The PDK used here is ASAP7 with modified .lib files: the timing, capacitance and power values were changed, while the .lef, .gds and wire RC files are unchanged. All results below are for the modified .lib, and differ from what the original PDK gives.

## src/rtl/rob_multi_ins.sv

```systemverilog
// Reorder buffer indexed by sequence number: out-of-order inserts on p_num_ins ports, in-order commit.
// Head is combinational (bypass 0 cycles, stored entry 1 cycle); a busy slot rejects its insert, and flush overrides everything.
module rob_multi_ins #(
  parameter int p_depth     = 8,
  parameter int p_num_ins   = 2,
  parameter int p_data_bits = 70
) (
  input  logic                             clk,
  input  logic                             rst,
  input  logic [p_num_ins-1:0]             ins_en,
  input  logic [$clog2(p_depth)-1:0]       ins_seq_num [p_num_ins],
  input  logic [p_data_bits-1:0]           ins_data    [p_num_ins],
  output logic [p_num_ins-1:0]             ins_rdy,
  input  logic                             deq_front_en,
  output logic                             deq_front_rdy,
  output logic [p_data_bits-1:0]           deq_front_data,
  output logic [$clog2(p_depth)-1:0]       deq_front_seq_num,
  input  logic                             flush_en,
  input  logic [$clog2(p_depth)-1:0]       flush_seq_num,
  output logic [$clog2(p_depth+1)-1:0]     count
);

  localparam int SW = $clog2(p_depth);
  localparam int CW = $clog2(p_depth + 1);

  logic [p_depth-1:0]     occ;
  logic [p_data_bits-1:0] data_q [p_depth];
  logic [SW-1:0]          deq_ptr;

  logic [p_num_ins-1:0]   grant;
  logic [p_num_ins-1:0]   bp_oh;
  logic [p_num_ins-1:0]   store;
  logic [p_data_bits-1:0] bp_data;
  logic                   found;
  logic                   head_occ;
  logic                   bypass;
  logic                   commit;
  logic                   consumed;
  logic [CW-1:0]          count_nxt;

  always_comb begin
    grant    = '0;
    bp_oh    = '0;
    bp_data  = '0;
    found    = 1'b0;
    head_occ = occ[deq_ptr];
    for (int k = 0; k < p_num_ins; k++) begin
      grant[k] = rst && ins_en[k] && !flush_en && !occ[ins_seq_num[k]];
      // A lower port requesting the same slot wins, even if it was itself rejected.
      for (int j = 0; j < k; j++) begin
        if (ins_en[j] && (ins_seq_num[j] == ins_seq_num[k])) grant[k] = 1'b0;
      end
      // Only the lowest-index granted port is a bypass candidate.
      if (grant[k] && !found) begin
        found = 1'b1;
        if ((ins_seq_num[k] == deq_ptr) && !head_occ) begin
          bp_oh[k] = 1'b1;
          bp_data  = ins_data[k];
        end
      end
    end

    bypass         = |bp_oh;
    deq_front_rdy  = !flush_en && (head_occ || bypass);
    deq_front_data = head_occ ? data_q[deq_ptr] : bp_data;
    commit         = deq_front_en && deq_front_rdy;
    consumed       = commit && !head_occ;
    store          = consumed ? (grant & ~bp_oh) : grant;

    count_nxt = count;
    for (int k = 0; k < p_num_ins; k++) begin
      if (store[k]) count_nxt = count_nxt + CW'(1);
    end
    if (commit && head_occ) count_nxt = count_nxt - CW'(1);
  end

  assign ins_rdy           = grant;
  assign deq_front_seq_num = deq_ptr;

  always_ff @(posedge clk or negedge rst) begin
    if (!rst) begin
      occ     <= '0;
      deq_ptr <= '0;
      count   <= '0;
    end else if (flush_en) begin
      occ     <= '0;
      deq_ptr <= flush_seq_num;
      count   <= '0;
    end else begin
      for (int k = 0; k < p_num_ins; k++) begin
        if (store[k]) occ[ins_seq_num[k]] <= 1'b1;
      end
      if (commit) begin
        occ[deq_ptr] <= 1'b0;
        deq_ptr      <= deq_ptr + SW'(1);
      end
      count <= count_nxt;
    end
  end

  // Payload storage carries no reset; occupancy alone decides validity.
  always_ff @(posedge clk) begin
    for (int k = 0; k < p_num_ins; k++) begin
      if (store[k]) data_q[ins_seq_num[k]] <= ins_data[k];
    end
  end

endmodule

```

## config.mk

```make
export PLATFORM = asap7
export DESIGN_NAME = rob_multi_ins
export DESIGN_NICKNAME = d
export VERILOG_FILES = /design/src/rtl/rob_multi_ins.sv
export SDC_FILE = /design/constraint.sdc
export NUM_CORES = 1
export LEC_CHECK = 0
export BC_NLDM_LIB_FILES = /design/modified/asap7sc7p5t_AO_RVT_FF_nldm_211120.lib /design/modified/asap7sc7p5t_INVBUF_RVT_FF_nldm_220122.lib /design/modified/asap7sc7p5t_OA_RVT_FF_nldm_211120.lib /design/modified/asap7sc7p5t_SIMPLE_RVT_FF_nldm_211120.lib /design/modified/asap7sc7p5t_SEQ_RVT_FF_nldm_220123.lib
export BUFFER_PORTS_ARGS = -buffer_cell BUFx4_ASAP7_75t_R
export CAP_MARGIN = 20
export CORE_ASPECT_RATIO = 1.4
export CORE_UTILIZATION = 45
export CORNER = BC
export CTS_CLUSTER_DIAMETER = 10
export DETAILED_ROUTE_END_ITERATION = 7
export GPL_TIMING_DRIVEN = 0
export PLACE_DENSITY_LB_ADDON = 0.2
export SLEW_MARGIN = 20
export SYNTH_ARGS = -nofsm -noshare
export SYNTH_HDL_FRONTEND = slang
export SYNTH_SLANG_ARGS = --single-unit
export TNS_END_PERCENT = 30
```

## constraint.sdc

```tcl
# times in ps, capacitances in fF
create_clock -name clk -period 490 [get_ports clk]
set_input_delay 98 -clock clk [delete_from_list [all_inputs] [get_ports clk]]
set_output_delay 98 -clock clk [all_outputs]
set_load 2 [all_outputs]
```

## asap7_excerpts/config.mk

```make
# From asap7/config.mk (excerpt)
# A value set with ?= is a default, which the design's own settings replace.
export DONT_USE_CELLS          = *x1p*_ASAP7* *xp*_ASAP7*
export DONT_USE_CELLS          += SDF* ICG*
export IO_PLACER_H             ?= M4
export IO_PLACER_V             ?= M5
export PLACE_DENSITY ?= 0.60
export MIN_ROUTING_LAYER       ?= M2
export MIN_CLK_ROUTING_LAYER   ?= M4
export MAX_ROUTING_LAYER       ?= M7
```

## asap7_excerpts/tech.lef

```lef
# From asap7/lef/asap7_tech_1x_201209.lef (excerpt)
LAYER M2
  TYPE ROUTING ;
  DIRECTION HORIZONTAL ;
  WIDTH 0.018 ;
  PITCH 0.045 0.036 ;
END M2
LAYER M3
  TYPE ROUTING ;
  DIRECTION VERTICAL ;
  PITCH 0.036 ;
  WIDTH 0.018 ;
END M3
LAYER M4
  TYPE ROUTING ;
  DIRECTION HORIZONTAL ;
  PITCH 0.048 ;
  WIDTH 0.024 ;
END M4
LAYER M5
  TYPE ROUTING ;
  DIRECTION VERTICAL ;
  PITCH 0.048 ;
  WIDTH 0.024 ;
END M5
LAYER M6
  TYPE ROUTING ;
  DIRECTION HORIZONTAL ;
  PITCH 0.064 ;
  WIDTH 0.032 ;
END M6
LAYER M7
  TYPE ROUTING ;
  DIRECTION VERTICAL ;
  PITCH 0.064 ;
  WIDTH 0.032 ;
  TYPE ROUTING ;
  DIRECTION VERTICAL ;
END M7
# From asap7/lef/asap7sc7p5t_28_R_1x_220121a.lef (excerpt)
SITE asap7sc7p5t
  CLASS CORE ;
  SIZE 0.054 BY 0.270 ;
END asap7sc7p5t
```

## asap7_excerpts/setRC.tcl

```tcl
# From asap7/setRC.tcl (excerpt)
# kohm/um and fF/um, for estimates until the routed wires are extracted.
set_layer_rc -layer M2 -resistance 4.62311E-02 -capacitance 1.84542E-01
set_layer_rc -layer M3 -resistance 3.63251E-02 -capacitance 1.53955E-01
set_layer_rc -layer M4 -resistance 2.03083E-02 -capacitance 1.89434E-01
set_layer_rc -layer M5 -resistance 1.93005E-02 -capacitance 1.71593E-01
set_layer_rc -layer M6 -resistance 1.18619E-02 -capacitance 1.76146E-01
set_layer_rc -layer M7 -resistance 1.25311E-02 -capacitance 1.47030E-01
set_wire_rc -signal -resistance 3.23151E-02 -capacitance 1.73323E-01
set_wire_rc -clock -resistance 5.13971E-02 -capacitance 1.44549E-01
```

## asap7_excerpts/modified/cells.lib

```liberty
/* Modified .lib (not the original ASAP7 values) */
/* Excerpt of the modified library that the flow read. Cells: for some kinds of gate, the type with
   the most instances after synthesis (run 1). It also covers part of the worst setup path after
   layout (run 1). Some of that path's arcs have their delay table, with only the index points near
   the path's slews and loads. Where several tables fit an arc's edges, the slowest sets its delay;
   tables that set no delay on this path are left out. The other tables are samples, cut to their
   first index points. All files have the units and conditions of the first. Everything else is left
   out. */
/* /design/modified/asap7sc7p5t_AO_RVT_FF_nldm_211120.lib (modified) */
library (asap7sc7p5t_AO_RVT_FF_nldm_211120) {
  delay_model : table_lookup;
  capacitive_load_unit (1,ff);
  leakage_power_unit : "1pW";
  time_unit : "1ps";
  voltage_unit : "1V";
  nom_voltage : 0.77;
  lu_table_template (delay_template_7x7_x1) {
    variable_1 : input_net_transition;
    variable_2 : total_output_net_capacitance;
  }
  power_lut_template (power_template_7x7_x1) {
    variable_1 : input_transition_time;
    variable_2 : total_output_net_capacitance;
  }
  cell (AO21x1_ASAP7_75t_R) {
    area : 0.08748;
    leakage_power () {
      value : 36.0866;
    }
    pin (Y) {
      direction : output;
      function : "(A1 * A2) + (B)";
      max_capacitance : 46.08;
      timing () {
        related_pin : "B";
        timing_sense : positive_unate;
        timing_type : combinational;
        when : "(!A1 * A2)";
        cell_rise (delay_template_7x7_x1) {
          index_1 ("5, 10");
          index_2 ("0.72, 1.44");
          values ( \
            "10.9636, 13.2264", \
            "12.5417, 14.7747" \
          );
        }
      }
      internal_power () {
        related_pin : "B";
        when : "(!A1 * !A2)";
        rise_power (power_template_7x7_x1) {
          index_1 ("5, 10, 20");
          index_2 ("0.72, 1.44, 2.88");
          values ( \
            "0.132037, 0.138248, 0.143635", \
            "0.125697, 0.130808, 0.136384", \
            "0.121985, 0.126618, 0.132506" \
          );
        }
      }
    }
    pin (A1) {
      direction : input;
      capacitance : 0.74401;
    }
    pin (A2) {
      direction : input;
      capacitance : 0.761008;
    }
    pin (B) {
      direction : input;
      capacitance : 0.761356;
    }
  }
}
/* /design/modified/asap7sc7p5t_INVBUF_RVT_FF_nldm_220122.lib (modified) */
library (asap7sc7p5t_INVBUF_RVT_FF_nldm_211120) {
  lu_table_template (delay_template_7x7_x1) {
    variable_1 : input_net_transition;
    variable_2 : total_output_net_capacitance;
  }
  cell (BUFx2_ASAP7_75t_R) {
    area : 0.0729;
    leakage_power () {
      value : 71.3225;
    }
    pin (Y) {
      direction : output;
      function : "A";
      max_capacitance : 92.16;
    }
    pin (A) {
      direction : input;
      capacitance : 0.530879;
    }
  }
  cell (BUFx4_ASAP7_75t_R) {
    area : 0.10206;
    pin (Y) {
      direction : output;
      function : "A";
      max_capacitance : 184.32;
      timing () {
        related_pin : "A";
        timing_sense : positive_unate;
        timing_type : combinational;
        cell_rise (delay_template_7x7_x1) {
          index_1 ("10, 20");
          index_2 ("2.88, 5.76");
          values ( \
            "18.5183, 21.1129", \
            "21.4789, 23.9918" \
          );
        }
      }
    }
    pin (A) {
      direction : input;
      capacitance : 0.535409;
    }
  }
  cell (INVx1_ASAP7_75t_R) {
    area : 0.04374;
    leakage_power () {
      value : 28.0499;
    }
    pin (Y) {
      direction : output;
      function : "!A";
      max_capacitance : 46.08;
      timing () {
        related_pin : "A";
        timing_sense : negative_unate;
        timing_type : combinational;
        cell_fall (delay_template_7x7_x1) {
          index_1 ("20, 40");
          index_2 ("0.72, 1.44");
          values ( \
            "13.0224, 17.7803", \
            "16.3643, 22.7792" \
          );
        }
      }
    }
    pin (A) {
      direction : input;
      capacitance : 0.69739;
    }
  }
  cell (INVx4_ASAP7_75t_R) {
    area : 0.08748;
    pin (Y) {
      direction : output;
      function : "!A";
      max_capacitance : 184.32;
      timing () {
        related_pin : "A";
        timing_sense : negative_unate;
        timing_type : combinational;
        cell_rise (delay_template_7x7_x1) {
          index_1 ("20, 40");
          index_2 ("2.88, 5.76, 11.52");
          values ( \
            "14.6425, 19.8786, 27.9569", \
            "19.4044, 26.3218, 37.1975" \
          );
        }
      }
    }
    pin (A) {
      direction : input;
      capacitance : 2.64517;
    }
  }
}
/* /design/modified/asap7sc7p5t_OA_RVT_FF_nldm_211120.lib (modified) */
library (asap7sc7p5t_OA_RVT_FF_nldm_211120) {
  lu_table_template (delay_template_7x7_x1) {
    variable_1 : input_net_transition;
    variable_2 : total_output_net_capacitance;
  }
  power_lut_template (power_template_7x7_x1) {
    variable_1 : input_transition_time;
    variable_2 : total_output_net_capacitance;
  }
  cell (OA21x2_ASAP7_75t_R) {
    area : 0.10206;
    leakage_power () {
      value : 52.0929;
    }
    pin (Y) {
      direction : output;
      function : "(A1 * B) + (A2 * B)";
      max_capacitance : 92.16;
      timing () {
        related_pin : "A2";
        timing_sense : positive_unate;
        timing_type : combinational;
        cell_fall (delay_template_7x7_x1) {
          index_1 ("10, 20");
          index_2 ("1.44, 2.88");
          values ( \
            "24.5058, 27.7673", \
            "28.5257, 31.803" \
          );
        }
      }
      internal_power () {
        related_pin : "B";
        when : "(!A1 * A2)";
        rise_power (power_template_7x7_x1) {
          index_1 ("5, 10, 20");
          index_2 ("1.44, 2.88");
          values ( \
            "0.386925, 0.404831", \
            "0.376411, 0.393129", \
            "0.367936, 0.379899" \
          );
        }
      }
    }
    pin (A1) {
      direction : input;
      capacitance : 0.513236;
    }
    pin (A2) {
      direction : input;
      capacitance : 0.538247;
    }
    pin (B) {
      direction : input;
      capacitance : 0.528146;
    }
  }
}
/* /design/modified/asap7sc7p5t_SIMPLE_RVT_FF_nldm_211120.lib (modified) */
library (asap7sc7p5t_SIMPLE_RVT_FF_nldm_250407) {
  lu_table_template (delay_template_7x7) {
    variable_1 : input_net_transition;
    variable_2 : total_output_net_capacitance;
  }
  cell (AND2x2_ASAP7_75t_R) {
    area : 0.08748;
    cell_leakage_power : 65.8004;
    leakage_power () {
      value : 65.8004;
    }
    pin (Y) {
      direction : output;
      function : "(A * B)";
      max_capacitance : 92.16;
      timing () {
        related_pin : "A";
        timing_sense : positive_unate;
        timing_type : combinational;
        cell_rise (delay_template_7x7) {
          index_1 ("5, 10");
          index_2 ("1.44, 2.88, 5.76");
          values ( \
            "19.7907, 23.1795, 29.0251", \
            "21.1117, 24.4972, 30.3352" \
          );
        }
      }
    }
    pin (A) {
      direction : input;
      capacitance : 0.644701;
    }
    pin (B) {
      direction : input;
      capacitance : 0.657793;
    }
  }
  cell (FAx1_ASAP7_75t_R) {
    area : 0.20412;
    cell_leakage_power : 61.0806;
    leakage_power () {
      value : 61.0806;
    }
    pin (CON) {
      direction : output;
      function : "(!A * !B) + (!A * !CI) + (!B * !CI)";
      max_capacitance : 46.08;
      timing () {
        related_pin : "A";
        timing_sense : negative_unate;
        timing_type : combinational;
        cell_rise (delay_template_7x7) {
          index_1 ("5, 10, 20");
          index_2 ("0.72, 1.44, 2.88");
          values ( \
            "23.5974, 29.9477, 42.5085", \
            "25.8727, 32.2442, 44.8424", \
            "30.0347, 36.4059, 49.0358" \
          );
        }
      }
    }
    pin (SN) {
      direction : output;
      function : "(A * B * !CI) + (A * !B * CI) + (!A * B * CI) + (!A * !B * !CI)";
      max_capacitance : 46.08;
    }
    pin (A) {
      direction : input;
      capacitance : 1.61419;
    }
    pin (B) {
      direction : input;
      capacitance : 1.77116;
    }
    pin (CI) {
      direction : input;
      capacitance : 1.30452;
    }
  }
  cell (NAND2x1_ASAP7_75t_R) {
    area : 0.08748;
    cell_leakage_power : 31.3998;
    leakage_power () {
      value : 31.3998;
    }
    pin (Y) {
      direction : output;
      function : "(!A) + (!B)";
      max_capacitance : 46.08;
      timing () {
        related_pin : "A";
        timing_sense : negative_unate;
        timing_type : combinational;
        cell_rise (delay_template_7x7) {
          index_1 ("5, 10, 20");
          index_2 ("0.72, 1.44, 2.88");
          values ( \
            "9.30593, 11.7086, 16.3792", \
            "11.2728, 13.6898, 18.3922", \
            "14.7532, 17.6291, 22.5168" \
          );
        }
      }
    }
    pin (A) {
      direction : input;
      capacitance : 0.863184;
    }
    pin (B) {
      direction : input;
      capacitance : 0.86444;
    }
  }
  cell (NOR2x1_ASAP7_75t_R) {
    area : 0.08748;
    cell_leakage_power : 25.6888;
    leakage_power () {
      value : 25.6888;
    }
    pin (Y) {
      direction : output;
      function : "(!A * !B)";
      max_capacitance : 46.08;
      timing () {
        related_pin : "A";
        timing_sense : negative_unate;
        timing_type : combinational;
        cell_rise (delay_template_7x7) {
          index_1 ("5, 10, 20");
          index_2 ("0.72, 1.44");
          values ( \
            "10.6399, 13.6022", \
            "12.551, 15.6079", \
            "15.0132, 18.6578" \
          );
        }
      }
    }
    pin (A) {
      direction : input;
      capacitance : 0.99139;
    }
    pin (B) {
      direction : input;
      capacitance : 1.00481;
    }
  }
  cell (OR3x1_ASAP7_75t_R) {
    area : 0.08748;
    cell_leakage_power : 45.8682;
    leakage_power () {
      value : 45.8682;
    }
    pin (Y) {
      direction : output;
      function : "(A) + (B) + (C)";
      max_capacitance : 46.08;
    }
    pin (A) {
      direction : input;
      capacitance : 0.509882;
    }
    pin (B) {
      direction : input;
      capacitance : 0.478286;
    }
    pin (C) {
      direction : input;
      capacitance : 0.504089;
    }
  }
  cell (OR3x2_ASAP7_75t_R) {
    area : 0.10206;
    pin (Y) {
      direction : output;
      function : "(A) + (B) + (C)";
      max_capacitance : 92.16;
      timing () {
        related_pin : "A";
        timing_sense : positive_unate;
        timing_type : combinational;
        cell_fall (delay_template_7x7) {
          index_1 ("5, 10");
          index_2 ("1.44, 2.88, 5.76");
          values ( \
            "32.9684, 37.2032, 44.0584", \
            "34.7365, 38.9582, 45.8156" \
          );
        }
      }
    }
    pin (A) {
      direction : input;
      capacitance : 0.510565;
    }
    pin (B) {
      direction : input;
      capacitance : 0.478245;
    }
    pin (C) {
      direction : input;
      capacitance : 0.501858;
    }
  }
  cell (TIEHIx1_ASAP7_75t_R) {
    area : 0.04374;
    cell_leakage_power : 0.371884;
    leakage_power () {
      value : 0.371884;
    }
    pin (H) {
      direction : output;
      function : "1";
    }
  }
  cell (XNOR2x2_ASAP7_75t_R) {
    area : 0.16038;
    cell_leakage_power : 132.754;
    leakage_power () {
      value : 132.754;
    }
    pin (Y) {
      direction : output;
      function : "(A * B) + (!A * !B)";
      max_capacitance : 92.16;
      timing () {
        related_pin : "A";
        timing_sense : non_unate;
        timing_type : combinational;
        cell_rise (delay_template_7x7) {
          index_1 ("5, 10, 20");
          index_2 ("1.44, 2.88, 5.76");
          values ( \
            "30.0662, 33.3539, 39.2566", \
            "31.7415, 35.0371, 40.9338", \
            "34.6737, 37.9651, 43.877" \
          );
        }
      }
    }
    pin (A) {
      direction : input;
      capacitance : 0.995661;
    }
    pin (B) {
      direction : input;
      capacitance : 0.933193;
    }
  }
}
/* /design/modified/asap7sc7p5t_SEQ_RVT_FF_nldm_220123.lib (modified) */
library (asap7sc7p5t_SEQ_RVT_FF_nldm_220123) {
  lu_table_template (delay_template_7x7) {
    variable_1 : input_net_transition;
    variable_2 : total_output_net_capacitance;
  }
  power_lut_template (passive_power_template_7x1) {
    variable_1 : input_transition_time;
  }
  cell (DFFASRHQNx1_ASAP7_75t_R) {
    area : 0.37908;
    pin (QN) {
      direction : output;
      function : "IQN";
      max_capacitance : 46.08;
      timing () {
        related_pin : "CLK";
        timing_sense : non_unate;
        timing_type : rising_edge;
        cell_rise (delay_template_7x7) {
          index_1 ("10, 20");
          index_2 ("1.44, 2.88");
          values ( \
            "73.0817, 83.2301", \
            "77.794, 87.9415" \
          );
        }
      }
    }
    pin (CLK) {
      direction : input;
      capacitance : 0.442774;
    }
    pin (D) {
      direction : input;
      capacitance : 0.548618;
    }
    pin (RESETN) {
      direction : input;
      capacitance : 0.70656;
    }
    pin (SETN) {
      direction : input;
      capacitance : 1.02472;
    }
    ff (IQN,IQNN) {
      clear : "!SETN";
      clocked_on : "CLK";
      next_state : "!D";
      preset : "!RESETN";
    }
  }
  cell (DFFHQNx1_ASAP7_75t_R) {
    area : 0.2916;
    leakage_power () {
      value : 114.53;
    }
    pin (QN) {
      direction : output;
      function : "IQN";
      max_capacitance : 46.08;
    }
    pin (CLK) {
      direction : input;
      capacitance : 0.459369;
      internal_power () {
        when : "(!D * !QN)";
        fall_power (passive_power_template_7x1) {
          index_1 ("5, 10, 20");
          values ( \
            "0.678842, 0.673363, 0.668486" \
          );
        }
      }
    }
    pin (D) {
      direction : input;
      capacitance : 0.546788;
    }
    ff (IQN,IQNN) {
      clocked_on : "CLK";
      next_state : "!D";
    }
  }
}
```

Results with the modified .lib:
* Word-level counts from Yosys, hierarchy flattened
Memories as Yosys holds them, arrays and structs flattened.
Cells that the tools add are included.
** Storage, ports and cells
- Register bits :: 15
- Bits in writable memories :: 560
- Bits of input ports :: 155
- Output and inout port bits :: 80
- Word-level logic and storage cells :: 88
- Memories kept :: 1
** Operators by class
- $add $sub $neg :: 4
- Magnitude comparators :: 6
- Eq/ne operators :: 3
- Mux-type cells :: 40
- Bitwise logic cells :: 6
- Reductions and logical operators :: 25
** Memory list
- data_q :: depth 8, bits a word 70, rd ports 1, clocked after Yosys merged registers in 0, write ports 2, RTL line 27 : logic [p_data_bits-1:0] data_q [p_depth];
** Operators with widths (number)
- 2-to-1 mux 70 bit :: 5
- 2-to-1 mux 8 bit :: 6
- logical AND 1 bit :: 17
- 2-to-1 mux 1 bit :: 16
- 2-to-1 mux 4 bit :: 4
- OR 8 bit :: 2
- less-than comparator 3 x 4 -> 1 bit (second input constant) :: 3
- binary-select mux 1 bit (select 3 bit) :: 3
- demux 1 bit (select 3 bit) :: 3
- == test 3 bit :: 3
- >= comparator 3 x 1 -> 1 bit (second input constant) :: 3
- adder 4 x 1 -> 4 bit (second input constant) :: 2
- bitwise AND 8 bit :: 1
- inverter 8 bit :: 1
- 2-to-1 mux 3 bit :: 2
- logical NOT 1 bit :: 5
- subtractor 4 x 1 -> 4 bit (second input constant) :: 1
- adder 3 x 1 -> 3 bit (second input constant) :: 1
- bitwise AND 2 bit :: 1
- 2-to-1 mux 2 bit :: 1
- inverter 2 bit :: 1
- nonzero test 2 bit :: 1
- OR reduction 2 bit :: 1
- logical OR 1 bit :: 1

* Logic depth before layout (Yosys ltp)
Gate-level depths: netlist (run 1).
- Word-level depth :: 22
- Mapped depth :: 16

* Worst setup path before layout (run 1)
OpenSTA, ideal clock, no wires.
- Path type :: input -> register
- From :: input ins_seq_num[0] in the netlist's numbering
- To :: register count[1]
- Data arrival time :: 520.0 ps
- Slack :: -55.7 ps
- Stages on the path :: 14
- Path buffers :: 2
- Path through :: BUFx2 > XNOR2x2 > OR3x1 > OR3x1 > OR3x1 > OA21x2 > BUFx3 > INVx3 > FAx1 > INVx1 > AND3x1 > XNOR2x2 > XNOR2x2 > AND2x2
** On the way
- Word-level cells in the longest chain between the ends :: 19
- Elaborated cells on any way between the ends :: 27
- Classes of those cells :: add/sub (2); eq/ne (2); mux (10); bitwise (2); reduce/logical (11)
** Ends and longest elaborated chain
- start, declared :: RTL line 11 : input logic [$clog2(p_depth)-1:0] ins_seq_num [p_num_ins],
- binary-select mux 1 bit (select 3 bit) :: RTL line 48 : grant[k] = rst && ins_en[k] && !flush_en && !occ[ins_seq_num[k]];
- 2-to-1 mux 1 bit (implied by the code) :: RTL line 48
- logical NOT 1 bit :: RTL line 48
- logical AND 1 bit :: RTL line 48
- 2-to-1 mux 1 bit :: RTL line 51 : if (ins_en[j] && (ins_seq_num[j] == ins_seq_num[k])) grant[k] = 1'b0;
- logical AND 1 bit :: RTL line 54 : if (grant[k] && !found) begin
- 2-to-1 mux 1 bit :: RTL line 54
- OR reduction 2 bit :: RTL line 63 : bypass = |bp_oh;
- [... 3 more ...]
- logical AND 1 bit :: RTL line 67 : consumed = commit && !head_occ;
- 2-to-1 mux 2 bit :: RTL line 68 : store = consumed ? (grant & ~bp_oh) : grant;
- 2-to-1 mux 4 bit :: RTL line 72 : if (store[k]) count_nxt = count_nxt + CW'(1);
- adder 4 x 1 -> 4 bit :: RTL line 72
- 2-to-1 mux 4 bit :: RTL line 72
- subtractor 4 x 1 -> 4 bit :: RTL line 74 : if (commit && head_occ) count_nxt = count_nxt - CW'(1);
- 2-to-1 mux 4 bit * :: RTL line 74
- 2-to-1 mux 4 bit * :: RTL line 85 : end else if (flush_en) begin
- end signal, assigned :: RTL line 97 : count <= count_nxt;
- end, declared :: RTL line 20 : output logic [$clog2(p_depth+1)-1:0] count
Mark *: on every way between the ends. The rest lies on a longest branch, timed or not. The select of a mux whose other input is x is not followed.
A chain may end at the register's enable or synchronous reset.

* Worst setup path in the final report (run 1)
- From :: register occ[6]
- To :: output deq_front_data[8]
** On the way
- Word-level cells in the longest chain between the ends :: 9
- Elaborated cells on any way between the ends :: 22
- Classes of those cells :: mux (13); reduce/logical (9)
** Ends and longest elaborated chain
- start, declared :: RTL line 26 : logic [p_depth-1:0] occ;
- start signal, assigned :: RTL line 82 : occ <= '0;
- start signal, assigned :: RTL line 86 : occ <= '0;
- start signal, assigned by index :: RTL line 91 : if (store[k]) occ[ins_seq_num[k]] <= 1'b1;
- binary-select mux 1 bit (select 3 bit) (on tied branches) :: RTL line 46, 48
- 2-to-1 mux 1 bit (on tied branches) :: RTL line 46, 48
- logical NOT 1 bit (on tied branches) :: RTL line 56, 48
- logical AND 1 bit (on tied branches) :: RTL line 56, 48
- 2-to-1 mux 70 bit / 2-to-1 mux 1 bit (equally long branches) :: RTL line 56, 54
- 2-to-1 mux 70 bit / logical NOT 1 bit (equally long branches) :: RTL line 54
- 2-to-1 mux 70 bit / logical AND 1 bit (equally long branches) :: RTL line 56, 54
- 2-to-1 mux 70 bit :: RTL line 54
- 2-to-1 mux 70 bit * :: RTL line 65 : deq_front_data = head_occ ? data_q[deq_ptr] : bp_data;
- end, declared :: RTL line 16 : output logic [p_data_bits-1:0] deq_front_data,
Marks and branches as above.

* Cells and area after synthesis (run 1), for the excerpt's cell types
** Instances and area
- DFFHQNx1 :: number 560, area of all instances 163.296 sq um
- OA21x2 :: number 494, area of all instances 50.418 sq um
- BUFx2 :: number 486, area of all instances 35.429 sq um
- AO21x1 :: number 427, area of all instances 37.354 sq um
- INVx1 :: number 301, area of all instances 13.166 sq um
- NAND2x1 :: number 299, area of all instances 26.157 sq um
- NOR2x1 :: number 292, area of all instances 25.544 sq um
- OR3x1 :: number 292, area of all instances 25.544 sq um
- AND2x2 :: number 219, area of all instances 19.158 sq um
- DFFASRHQNx1 :: number 15, area of all instances 5.686 sq um
- XNOR2x2 :: number 11, area of all instances 1.764 sq um
- INVx4 :: number 3, area of all instances 0.262 sq um
- FAx1 :: number 1, area of all instances 0.204 sq um
- OR3x2 :: number 1, area of all instances 0.102 sq um
- TIEHIx1 :: number 1, area of all instances 0.044 sq um
- other types (22) :: number 793, area of all instances 92.131 sq um
- total :: number 4195, area of all instances 496.259 sq um

* Worst setup path after layout (run 1), arc by arc
Extracted parasitics: loads include the wires, and delays are computed at the effective capacitance, not at the whole load.
** Launch
- Path type :: register -> output
- Launch clock arrival :: 74.6 ps
** Arc by arc
- DFFASRHQNx1 :: pins CLK->QN, edges rise->rise, input wire delay 0.0 ps, input slew 12.0 ps, fanout 2, load capacitance 1.72 fF, arc delay 76.0 ps, output arrival 150.6 ps
- INVx1 :: pins A->Y, edges rise->fall, input wire delay 0.1 ps, input slew 35.2 ps, fanout 2, load capacitance 1.40 fF, arc delay 21.2 ps, output arrival 171.9 ps
- OA211x2 :: pins A1->Y, edges fall->fall, input wire delay 0.1 ps, input slew 26.2 ps, fanout 1, load capacitance 0.80 fF, arc delay 34.2 ps, output arrival 206.3 ps
- OA21x2 :: pins A2->Y, edges fall->fall, input wire delay 0.1 ps, input slew 12.7 ps, fanout 1, load capacitance 0.67 fF, arc delay 23.8 ps, output arrival 230.2 ps
- OR3x2 :: pins A->Y, edges fall->fall, input wire delay 0.1 ps, input slew 8.2 ps, fanout 2, load capacitance 3.68 fF, arc delay 40.0 ps, output arrival 270.3 ps
- INVx4 :: pins A->Y, edges fall->rise, input wire delay 0.4 ps, input slew 23.7 ps, fanout 4, load capacitance 2.86 fF, arc delay 15.4 ps, output arrival 286.2 ps
- AO21x2 :: pins A1->Y, edges rise->rise, input wire delay 0.2 ps, input slew 18.1 ps, fanout 2, load capacitance 2.02 fF, arc delay 19.4 ps, output arrival 305.7 ps
- BUFx3 :: pins A->Y, edges rise->rise, input wire delay 0.1 ps, input slew 11.1 ps, fanout 4, load capacitance 9.21 fF, arc delay 17.6 ps, output arrival 323.5 ps
- BUFx6f :: pins A->Y, edges rise->rise, input wire delay 4.7 ps, input slew 26.5 ps, fanout 5, load capacitance 4.66 fF, arc delay 16.4 ps, output arrival 344.6 ps
- OA21x2 :: pins B->Y, edges rise->rise, input wire delay 0.7 ps, input slew 8.7 ps, fanout 1, load capacitance 0.79 fF, arc delay 21.1 ps, output arrival 366.4 ps
- AO21x1 :: pins B->Y, edges rise->rise, input wire delay 0.0 ps, input slew 9.6 ps, fanout 1, load capacitance 0.70 fF, arc delay 12.3 ps, output arrival 378.8 ps
- OA21x2 :: pins B->Y, edges rise->rise, input wire delay 0.1 ps, input slew 8.5 ps, fanout 1, load capacitance 3.02 fF, arc delay 26.1 ps, output arrival 404.9 ps
- BUFx4 :: pins A->Y, edges rise->rise, input wire delay 0.7 ps, input slew 18.7 ps, fanout 1, load capacitance 2.16 fF, arc delay 20.4 ps, output arrival 426.0 ps
** At the end point
- Data arrival time :: 426.2 ps
- Data required time :: 392.0 ps
- Slack :: -34.2 ps

Results with the modified .lib:
==> impl_summary.log, run 1 <==
INFO  metric clk_path_buf_depth = 3
INFO  metric cts_hold_buffers = 0
INFO  metric setup_slack = -34.23 ps
INFO  metric postLayoutCoreUtil = 48.74%
INFO  metric timing_worst_slew_pin_value = 120.9 ps
INFO  metric placed_area = 517.2 um2
INFO  metric ioPinCount = 235
INFO  metric portBuffers = 91
INFO  metric design.final.nets = 4525
INFO  metric post-route-drc-count = 0
INFO  metric worstPathRequired = 392 ps
INFO  metric final.period_utilization = 107.0%
INFO  metric synth.top_cells.by_area = DFFHQNx1 33%, OA21x2 10%, AO21x1 7.5%, BUFx2 7.1%, NAND2x1 5.3%
INFO  metric floorplan.initialDensity = 45.23%
INFO  metric mostFrequentLayoutCell = DFFHQNx1
INFO  metric final-hold-violation-count = 0
INFO  metric max-vdd-ir-drop = 5.765 mV
INFO  metric crit_path_start_kind = register
INFO  metric commonest_non_fill_non_tap_cells_in_the_layout = 560 x DFFHQNx1, 494 x OA21x2, 467 x BUFx2
INFO  metric tritoncts = built
INFO  metric yosys_warnings = 1
INFO  metric diodes = 0
INFO  metric die_height = 41.29 um
INFO  metric dp_cells = 4663
INFO  metric vias_per_cell = 8.305
INFO  metric max-cap-violations = 0
INFO  metric wire_length_of_the_first_global_routing_pass = 21380 um
INFO  metric clockRootBuffer = BUFx8
INFO  metric drt_first_pass_iters = 5
INFO  metric yosysSeqAreaShare = 34.05%
INFO  metric failed_checks = setup timing
INFO  metric arr_time_crit_path = 426 ps
INFO  metric via_count = 39500
INFO  metric routedLengthm2 = 5460 um
INFO  metric worst_skew_pair.late_latency = 75 ps
INFO  metric synthesis_to_finish_area_growth = 7.762%
INFO  metric die_x = 30.07 um
INFO  metric rows = 145
INFO  metric fin_skew = 9.313 ps
INFO  metric cts_max_level = 1
INFO  metric post_synth_num_cell_types = 37
INFO  metric power_leakage = 226.9 nW
INFO  metric finalSetupViolCount = 85
INFO  metric grt_start_max_net_pins = 26
INFO  metric global_route.usage.total = 14.02%
INFO  metric global_route.overflow_total = 0
INFO  metric ys_seq_elements = 575
INFO  metric rsz0062_at_grt = true
INFO  metric detailedPlacementHpwl = 10800 um
INFO  metric yosysTopAreaCell = DFFHQNx1
INFO  metric die_area = 1241 um2
INFO  metric final_instance_count_without_filler_cells = 4756
INFO  metric final_layout_size_suffix_gt1_share = 41.13%
INFO  metric max_transition_viols_final = 0
INFO  metric setup_crit_end_kind = output port
INFO  metric routed-wl-m4 = 1525 um
INFO  metric drc_marker_count_from_the_first_detailed_route_iteration = 935
INFO  metric status = complete, but fails checks
INFO  metric detail-route-antenna-nets = 0
INFO  metric synth_area = 496.3 um2
INFO  metric worst-setup-path-type = register to output port
INFO  metric gp_congestion = 0.6016
INFO  metric fmaxAchievable = 1908 MHz
INFO  metric totalWireLength = 15030 um
INFO  metric power-per-cell-area = 14810 nW/um2
INFO  metric wire_length_per_cell_after_detailed_routing = 3.160 um
INFO  metric core = 1097 um2
INFO  metric worst_slew_margin_rel = 62.21%
INFO  metric stdcell_area = 534.8 um2
INFO  metric power = 7.919 mW
INFO  metric setup-tns-final = -2113 ps
INFO  metric clock_pin_slew_of_the_registers_on_the_worst_case_setup_and_hold_paths = 21 ps
INFO  metric worstPathMaxFanout = 5
INFO  metric timing.final.crit_period = 524.2 ps
INFO  metric post-synth-top-area-fraction = 32.91%
INFO  metric cts_sinks = 575
INFO  metric route.top_layer_used = M5
INFO  metric synthCells = 4195
INFO  metric post_synth.cell_area_avg = 0.1183 um2
INFO  metric m3_length = 7729 um
INFO  metric first_global_vias = 34530
INFO  metric tritoncts.num_buffers = 30
INFO  metric min_path_type = input pin to async pin
metal layers:
layer  vias to the layer above  global-route usage [%]
M1                       14630                       -
M2                       22120                   31.45
M6                           0                       0
M4                         246                   3.484
M5                           0                   2.038
M7                           -                       0
M3                        2509                   30.66
worst max-delay path, stage by stage (launching register included):
cell,delay [ps]
DFFASRHQNx1,76
INVx1,21
OA211x2,34
OA21x2,24
OR3x2,40
INVx4,15
AO21x2,19
BUFx3,18
BUFx6f,16
OA21x2,21
AO21x1,12
OA21x2,26
BUFx4,20
cell usage after synthesis, drive strengths merged:
| master | number |
|---|---|
| AND2 | 221 |
| AND3 | 15 |
| AND4 | 11 |
| AO21 | 427 |
| AO22 | 140 |
| AO221 | 70 |
| AO32 | 75 |
| AOI21 | 3 |
| AOI211 | 2 |
| BUF | 509 |
| DFFASRHQN | 15 |
| DFFHQN | 560 |
| FA | 1 |
| INV | 306 |
| MAJ | 1 |
| NAND2 | 299 |
| NAND3 | 2 |
| NOR2 | 293 |
| OA21 | 494 |
| OA211 | 220 |
| OAI21 | 73 |
| OR2 | 141 |
| OR3 | 293 |
| OR4 | 9 |
| TIEHI | 1 |
| XNOR2 | 11 |
| XOR2 | 3 |
path summary, 6_finish.rpt:
path	from	slack (ps)	cells past startpoint	endpoint
worst min register to register	data_q[6][48]	74	2	data_q[6][48]
worst max register to register	deq_front_seq_num[2]	-17	16	count[1]
min in group clk	flush_seq_num[1]	32	2	deq_front_seq_num[1]
max in group asynchronous	rst	461	1	occ[6]
worst min-delay path	rst	0.9	1	count[3]
worst max-delay path	occ[6]	-34	12	deq_front_data[8]
cells by family after synthesis:
logic type | share of synthesized area, %
AND/OR/NAND/NOR | 22.77
other | 0.008814
buffers and inverters | 10.42
adder cells (fa/ha/maj) | 0.06757
XOR/XNOR | 0.4524
flip-flops | 34.05
AO/OA/AOI/OAI | 32.24
area by class of cell:
type / instances / area (um2)
fillers: 6134 / 562.4
multi-input cells: 2804 / 276.1
flip-flops and latches: 575 / 169.0
plain buffers: 509 / 39.15
inverters: 306 / 13.85
repair buffers: 128 / 12.82
clock buffers: 41 / 11.58
well taps: 363 / 10.59
clock inverters: 15 / 1.021
tie cells: 15 / 0.6561
where the power goes:
| group | leakage, nW | internal, mW | switching [mW] |
|---|---|---|---|
| Combinational | 152 | 2.24 | 0.995 |
| Sequential | 65.2 | 2.54 | 0.340 |
| Clock | 10.0 | 1.18 | 0.619 |
| Total | 227 | 5.96 | 1.95 |
state kept, by name, summed over array words and instances, names as in the netlist:
register and cells:
data_q 560, occ 8, count 4, deq_front_seq_num 3
timing repair:
| item | CTS | global route |
|---|---|---|
| setup buffers | 35 | 1 |
| endpoints found under the setup margin | 571 | 146 |
| cloned | 1 | 0 |
| resized for setup | 58 | 5 |
| pin swaps | 19 | 6 |
stage by stage:
step	setup WS, ps	hold slack (ps)
global placement	-106.6	72.56
CTS	-36.98	0.06141
detailed placement	-102.4	72.86
floorplan	-35.74	68.59
finish	-34.23	0.9413
global route	-46.71	1.790
(Power assumes the default switching activity.)
==> inputs of run 2 (changes only) <==
- RECOVER_POWER: not set -> 50
Results with the modified .lib:
==> run 2 against run 1 <==
The run still ends with setup timing unresolved. Total power about the same. Die area unchanged. Critical path depth stayed put. Global-route usage unchanged. Count of clock-buffer cells in the layout stayed put. Final cell count stayed put. Sequential cell count stayed put. First-iteration DRC count increased by 0.86%.
==> impl_summary.log, run 2 (same netlist as run 1, synthesis figures left out) <==
INFO  metric status = complete, but fails checks (unchanged)
INFO  metric failed_checks = setup timing (unchanged)
INFO  metric wire_length_of_the_first_global_routing_pass = 21380 um (unchanged)
INFO  metric crit_path_start_kind = register (unchanged)
INFO  metric worstPathRequired = 392 ps (about the same)
INFO  metric commonest_non_fill_non_tap_cells_in_the_layout = 560 x DFFHQNx1, 494 x OA21x2, 473 x BUFx2 (was 560 x DFFHQNx1, 494 x OA21x2, 467 x BUFx2)
INFO  metric dp_cells = 4663 (unchanged)
INFO  metric mostFrequentLayoutCell = DFFHQNx1 (unchanged)
INFO  metric die_area = 1241 um2 (unchanged)
INFO  metric totalWireLength = 15030 um (unchanged)
INFO  metric global_route.usage.total = 14.02% (unchanged)
INFO  metric final-hold-violation-count = 0 (unchanged)
INFO  metric gp_congestion = 0.6016 (unchanged)
INFO  metric setup_slack = -33.98 ps (was -34.23 ps)
INFO  metric rsz0062_at_grt = true (unchanged)
INFO  metric clk_path_buf_depth = 3 (unchanged)
INFO  metric worst_skew_pair.late_latency = 75 ps (about the same)
INFO  metric use_m2 = 31.45% (unchanged)
INFO  metric die_height = 41.29 um (unchanged)
INFO  metric final.period_utilization = 106.9% (was 107.0%)
INFO  metric routed-wl-m4 = 1548 um (was 1525 um)
INFO  metric wire_length_per_cell_after_detailed_routing = 3.160 um (unchanged)
INFO  metric global_route.overflow_total = 0 (unchanged)
INFO  metric clock_pin_slew_of_the_registers_on_the_worst_case_setup_and_hold_paths = 22 ps (was 21 ps)
INFO  metric max-vdd-ir-drop = 5.787 mV (was 5.765 mV)
INFO  metric worst_path_max_delay_cell = DFFASRHQNx1 (unchanged)
INFO  metric die_x = 30.07 um (unchanged)
INFO  metric clockRootBuffer = BUFx8 (unchanged)
INFO  metric portBuffers = 91 (unchanged)
INFO  metric library_cell_appearing_most_often_on_the_critical_path = OA21x2 (unchanged)
INFO  metric max_stage_delay = 76 ps (about the same)
INFO  metric first_global_vias = 34530 (unchanged)
INFO  metric grt_use_m3 = 30.66% (unchanged)
INFO  metric worst-setup-path-type = register to output port (unchanged)
INFO  metric floorplan.initialDensity = 45.23% (unchanged)
INFO  metric globalRoutem4Util = 3.484% (unchanged)
INFO  metric largest_register_ffs = 560 (unchanged)
INFO  metric fin_skew = 9.127 ps (was 9.313 ps)
INFO  metric cts_max_level = 1 (unchanged)
INFO  metric detailedPlacementHpwl = 10800 um (unchanged)
INFO  metric power = 7.918 mW (was 7.919 mW)
INFO  metric routedLengthm2 = 5432 um (was 5460 um)
INFO  metric drt_first_pass_iters = 5 (unchanged)
INFO  metric final_layout_size_suffix_gt1_share = 41.11% (was 41.13%)
INFO  metric arr_time_crit_path = 426 ps (about the same)
INFO  metric cts_sinks = 575 (unchanged)
INFO  metric final_instance_count_without_filler_cells = 4756 (unchanged)
INFO  metric ioPinCount = 235 (unchanged)
INFO  metric rows = 145 (unchanged)
INFO  metric worstPathMaxFanout = 5 (unchanged)
INFO  metric power-per-cell-area = 14810 nW/um2 (about the same)
INFO  metric worst_slew_margin_rel = 62.10% (was 62.21%)
INFO  metric post-route-drc-count = 0 (unchanged)
INFO  metric m3_length = 7734 um (was 7729 um)
INFO  metric drc_marker_count_from_the_first_detailed_route_iteration = 943 (was 935)
INFO  metric timing.final.crit_period = 524.0 ps (was 524.2 ps)
INFO  metric detail-route-antenna-nets = 0 (unchanged)
INFO  metric via_count = 39480 (was 39500)
INFO  metric fmaxAchievable = 1908 MHz (about the same)
INFO  metric core = 1097 um2 (unchanged)
INFO  metric tritoncts.num_buffers = 30 (unchanged)
INFO  metric power_leakage = 226.6 nW (was 226.9 nW)
INFO  metric design.final.nets = 4525 (unchanged)
INFO  metric max_transition_viols_final = 0 (unchanged)
INFO  metric tritoncts = built (unchanged)
INFO  metric timing_worst_slew_pin_value = 121.3 ps (was 120.9 ps)
INFO  metric max-cap-violations = 0 (unchanged)
INFO  metric grt_start_max_net_pins = 26 (unchanged)
INFO  metric setup-tns-final = -3545 ps (was -2113 ps)
INFO  metric cts_hold_buffers = 0 (unchanged)
INFO  metric min_path_type = input pin to async pin (unchanged)
INFO  metric finalSetupViolCount = 231 (was 85)
INFO  metric setup_crit_end_kind = output port (unchanged)
INFO  metric vias_per_cell = 8.300 (was 8.305)
INFO  metric fillerInstances = 6140 (was 6134)
INFO  metric diodes = 0 (unchanged)
INFO  metric grt.busiest_layer = M2 (unchanged)
INFO  metric crit_path_cell_trace = INVx1 -> OA211x2 -> OA21x2 -> OR3x2 -> INVx4 -> AO21x2 -> BUFx3 -> BUFx6f -> OA21x2 -> AO21x1 -> OA21x2 -> BUFx4 (unchanged)
INFO  metric synthesis_to_finish_area_growth = 7.703% (was 7.762%)
==> run 2: area by class of cell <==
type,count,area (um2),share of cell area [%]
Tap cell,363,10.59,1.980
Buffer,509,39.05,7.305
Clock buffer,41,11.58,2.166
Sequential cell,575,169.0,31.62
Timing Repair Buffer,128,12.70,2.376
Inverter,306,13.84,2.589
Clock inverter,15,1.021,0.1909
Tie cell,15,0.6561,0.1228
Multi-Input combinational cell,2804,276.1,51.65
==> run 2: path summary, 6_finish.rpt <==
path	slack (ps)	start	to	cells after the start
max	-34	occ[6]	deq_front_data[8]	12
min	2	rst	count[3]	1
max reg2reg	-28	deq_front_seq_num[1]	data_q[6][60]	14
min reg2reg	74	data_q[6][48]	data_q[6][48]	2
max in group asynchronous	459	rst	occ[6]	1
min in group clk	32	flush_seq_num[1]	deq_front_seq_num[1]	2
==> run 2: critical path: cells and delay by family, from the launching register on <==
kind	cells	cell delay [ps]
buffers and inverters	5	91
DFF	1	76
and+or+nand+nor	1	40
AOI/OAI and AO/OA	6	137
==> run 2: layer usage <==
metal,vias up,share of wire (%)
M1,14630,-
M2,22080,36
M3,2532,51
M4,239,10
M5,2,2.1
M6,0,0.013
M7,-,0
==> run 2: per-stage QoR <==
step	cell area (um2)	worst slack (ps)	hold WS, ps	utilization, %
2_1_floorplan	497.3	-35.74	68.59	-
3_3_place_gp	517.2	-106.6	72.56	47.14
3_5_place_dp	517.2	-102.4	72.86	47.14
4_1_cts	534.5	-36.98	0.06141	48.72
5_1_grt	534.5	-46.71	3.362	48.71
6_report	534.5	-33.98	2.486	48.71
==> run 2: power breakdown <==
| part | leakage, nW | switching, mW | internal (mW) |
|---|---|---|---|
| sequential | 65.2 | 0.340 | 2.54 |
| combinational | 151 | 0.995 | 2.24 |
| clock | 10.0 | 0.619 | 1.18 |
| total | 227 | 1.95 | 5.96 |
==> run 2: repair_timing <==
item / CTS / global route
setup endpoints to repair: 571 / 146
cloned: 1 / 0
setup buffers: 35 / 1
gates resized for setup: 58 / 5
pin swaps: 19 / 6
==> inputs of run 3 (changes only) <==
- PLACE_DENSITY: not set -> 0.65
- PLACE_DENSITY_LB_ADDON: 0.2 -> not set
Results with the modified .lib:
==> run 3 against run 2 <==
The flow still finishes with violations (setup timing). Routed wire length grew 0.69%. Sequential cell count stayed put. Final cell count rose by 0.15%. Fmax is 0.52% lower. Worst setup slack worse by 2.7 ps. Combinational power grew 2%. Largest cell class unchanged.
==> impl_summary.log, run 3 (same netlist as run 1, synthesis figures left out) <==
INFO  metric status = complete, but fails checks (unchanged)
INFO  metric failed_checks = setup timing (unchanged)
INFO  metric die_height = 41.29 um (unchanged)
INFO  metric postLayoutCoreUtil = 48.91% (was 48.71%)
INFO  metric final_instance_count_without_filler_cells = 4763 (was 4756)
INFO  metric m3_length = 7753 um (was 7734 um)
INFO  metric tritoncts = built (unchanged)
INFO  metric fin_skew = 11.17 ps (was 9.127 ps)
INFO  metric layout.area.seq = 169.0 um2 (unchanged)
INFO  metric worstPathMaxFanout = 10 (was 5)
INFO  metric grt_start_max_net_pins = 25 (was 26)
INFO  metric drc_marker_count_from_the_first_detailed_route_iteration = 1155 (was 943)
INFO  metric worst-setup-path-type = register to output port (unchanged)
INFO  metric max_stage_delay = 76 ps (about the same)
INFO  metric max-cap-violations = 0 (unchanged)
INFO  metric final.hold.worst_slack = 13.43 ps (was 2.486 ps)
INFO  metric path_delay_family = compound AO/OA/AOI/OAI gates (unchanged)
INFO  metric post-route-drc-count = 0 (unchanged)
INFO  metric final_layout_size_suffix_gt1_share = 41.14% (was 41.11%)
INFO  metric die_x = 30.07 um (unchanged)
INFO  metric worst_skew_pair.late_latency = 78 ps (was 75 ps)
INFO  metric clock_pin_slew_of_the_registers_on_the_worst_case_setup_and_hold_paths = 18 ps (was 22 ps)
INFO  metric via_count = 40050 (was 39480)
INFO  metric largest_register_ffs = 560 (unchanged)
INFO  metric reg2reg_from = deq_front_seq_num[0] (was deq_front_seq_num[1])
INFO  metric portBuffers = 91 (unchanged)
INFO  metric crit_path_start_kind = register (unchanged)
INFO  metric timing_worst_slew_pin_value = 178.8 ps (was 121.3 ps)
INFO  metric power-per-cell-area = 14650 nW/um2 (was 14810 nW/um2)
INFO  metric setup_slack = -36.72 ps (was -33.98 ps)
INFO  metric ioPinCount = 235 (unchanged)
INFO  metric crit_buf_inv = 5 (unchanged)
INFO  metric setup_crit_end_kind = output port (unchanged)
INFO  metric gp_congestion = 0.6021 (was 0.6016)
INFO  metric fmaxAchievable = 1899 MHz (was 1908 MHz)
INFO  metric diodes = 0 (unchanged)
INFO  metric timing.final.crit_period = 526.7 ps (was 524.0 ps)
INFO  metric multi_input_area = 275.9 um2 (was 276.1 um2)
INFO  metric rsz0062_at_grt = true (unchanged)
INFO  metric final-hold-violation-count = 0 (unchanged)
INFO  metric crit_path_cell_trace = BUFx3 -> NAND2x1 -> OA211x2 -> OA21x2 -> OR3x2 -> INVx4 -> AO21x2 -> BUFx6f -> BUFx6f -> OA21x2 -> AO21x1 -> OA21x2 -> BUFx4 (was INVx1 -> OA211x2 -> OA21x2 -> OR3x2 -> INVx4 -> AO21x2 -> BUFx3 -> BUFx6f -> OA21x2 -> AO21x1 -> OA21x2 -> BUFx4)
INFO  metric worstReg2RegEnd = data_q[6][38] (was data_q[6][60])
INFO  metric cts_max_level = 1 (unchanged)
INFO  metric global_route.usage.total = 14.09% (was 14.02%)
INFO  metric clk_path_buf_depth = 3 (unchanged)
INFO  metric reg2reg_depth = 15 (was 14)
INFO  metric die_area = 1241 um2 (unchanged)
INFO  metric power_leakage = 229.2 nW (was 226.6 nW)
INFO  metric routedLengthm2 = 5519 um (was 5432 um)
INFO  metric worst_path_max_delay_cell = DFFASRHQNx1 (unchanged)
INFO  metric timing.reg2reg.setup_slack = -33 ps (was -28 ps)
INFO  metric wire_length_of_the_first_global_routing_pass = 21480 um (was 21380 um)
INFO  metric floorplan.initialDensity = 45.23% (unchanged)
INFO  metric fillerInstances = 6137 (was 6140)
INFO  metric route.top_layer_used = M6 (unchanged)
INFO  metric core = 1097 um2 (unchanged)
INFO  metric drt_first_pass_iters = 5 (unchanged)
INFO  metric tritoncts.num_buffers = 31 (was 30)
INFO  metric crit_start = occ[5] (was occ[6])
INFO  metric power = 7.863 mW (was 7.918 mW)
INFO  metric vias_per_cell = 8.408 (was 8.300)
INFO  metric totalWireLength = 15130 um (was 15030 um)
INFO  metric setup-tns-final = -5800 ps (was -3545 ps)
INFO  metric detail-route-antenna-nets = 0 (unchanged)
INFO  metric commonest_non_fill_non_tap_cells_in_the_layout = 560 x DFFHQNx1, 494 x OA21x2, 473 x BUFx2 (unchanged)
INFO  metric dp_cells = 4663 (unchanged)
INFO  metric rows = 145 (unchanged)
INFO  metric wire_length_per_cell_after_detailed_routing = 3.177 um (was 3.160 um)
INFO  metric clockRootBuffer = BUFx8 (unchanged)
INFO  metric design.final.nets = 4534 (was 4525)
INFO  metric worst_slew_margin_rel = 44.12% (was 62.10%)
INFO  metric min_path_type = input pin to async pin (unchanged)
INFO  metric global_route.overflow_total = 0 (unchanged)
INFO  metric arr_time_crit_path = 429 ps (was 426 ps)
INFO  metric cts_sinks = 575 (unchanged)
INFO  metric finalSetupViolCount = 346 (was 231)
INFO  metric detailedPlacementHpwl = 10750 um (was 10800 um)
INFO  metric max-vdd-ir-drop = 4.902 mV (was 5.787 mV)
INFO  metric synthesis_to_finish_area_growth = 8.138% (was 7.703%)
INFO  metric max_transition_viols_final = 0 (unchanged)
INFO  metric first_global_vias = 34810 (was 34530)
INFO  metric library_cell_appearing_most_often_on_the_critical_path = OA21x2 (unchanged)
INFO  metric routed-wl-m4 = 1481 um (was 1548 um)
INFO  metric final.period_utilization = 107.5% (was 106.9%)
INFO  metric worstPathRequired = 392 ps (about the same)
INFO  metric mostFrequentLayoutCell = DFFHQNx1 (unchanged)
-- run 3: changes by cell type in the layout (fill, tap and decap cells not counted), moves of 2 or more --
cell     delta
AND4x1      +2
AND4x2      -2
BUFx12f     +4
BUFx16f     -4
BUFx3       +4
BUFx4      -32
BUFx6f     +36
INVx2       +2
INVx3       -5
INVx4       +2
-- run 3: layer usage --
| layer | vias to the layer above | GRT usage [%] |
|---|---|---|
| M2 | 22550 | 31.56 |
| M1 | 14640 | - |
| M7 | - | 0 |
| M4 | 290 | 3.382 |
| M3 | 2558 | 30.77 |
| M6 | 0 | 0 |
| M5 | 2 | 2.320 |
-- run 3: worst max path at each step --
stage,cells after the start,to
after floorplan,15,count[1]
after global placement,12,deq_front_data[9]
after detailed placement,12,deq_front_data[9]
after CTS,13,deq_front_data[59]
after global routing,13,deq_front_data[46]
final,13,deq_front_data[39]
-- run 3: where the power goes --
| group | switching [mW] | internal, mW |
|---|---|---|
| registers | 0.341 | 2.54 |
| clock network | 0.625 | 1.07 |
| logic | 1.00 | 2.28 |
-- run 3: layout make-up --
type | instances | area share, %
clock inverter | 16 | 0.2771
multi-input combinational | 2804 | 51.42
buffer | 509 | 7.379
tie | 15 | 0.1223
clock buffer | 39 | 1.934
timing repair buffer | 136 | 2.823
tap | 363 | 1.972
sequential | 575 | 31.49
inverter | 306 | 2.584
-- run 3: worst register-to-register path: cells and delay by family (launching register included) --
| kind | cells | stage delay, ps |
|---|---|---|
| flops | 1 | 69 |
| xor+xnor | 1 | 34 |
| compound gates | 2 | 46 |
| buf+inv | 6 | 129 |
| simple gates | 6 | 228 |
-- run 3: metrics by stage --
step / instance area [um2] / worst slack, ps
5_1_grt: 536.6 / -43.71
6_report: 536.6 / -36.72
2_1_floorplan: 497.3 / -35.74
3_3_place_gp: 517.2 / -106.5
3_5_place_dp: 517.2 / -101.7
4_1_cts: 535.5 / -32.08
-- run 3: what timing repair did --
item,in CTS,in global routing
gates cloned,1,1
endpoints found under the setup margin,542,249
pin swaps,19,8
endpoints found under the hold margin,3,0
resized for setup,117,28
setup buffers,35,7
hold buffers,1,0
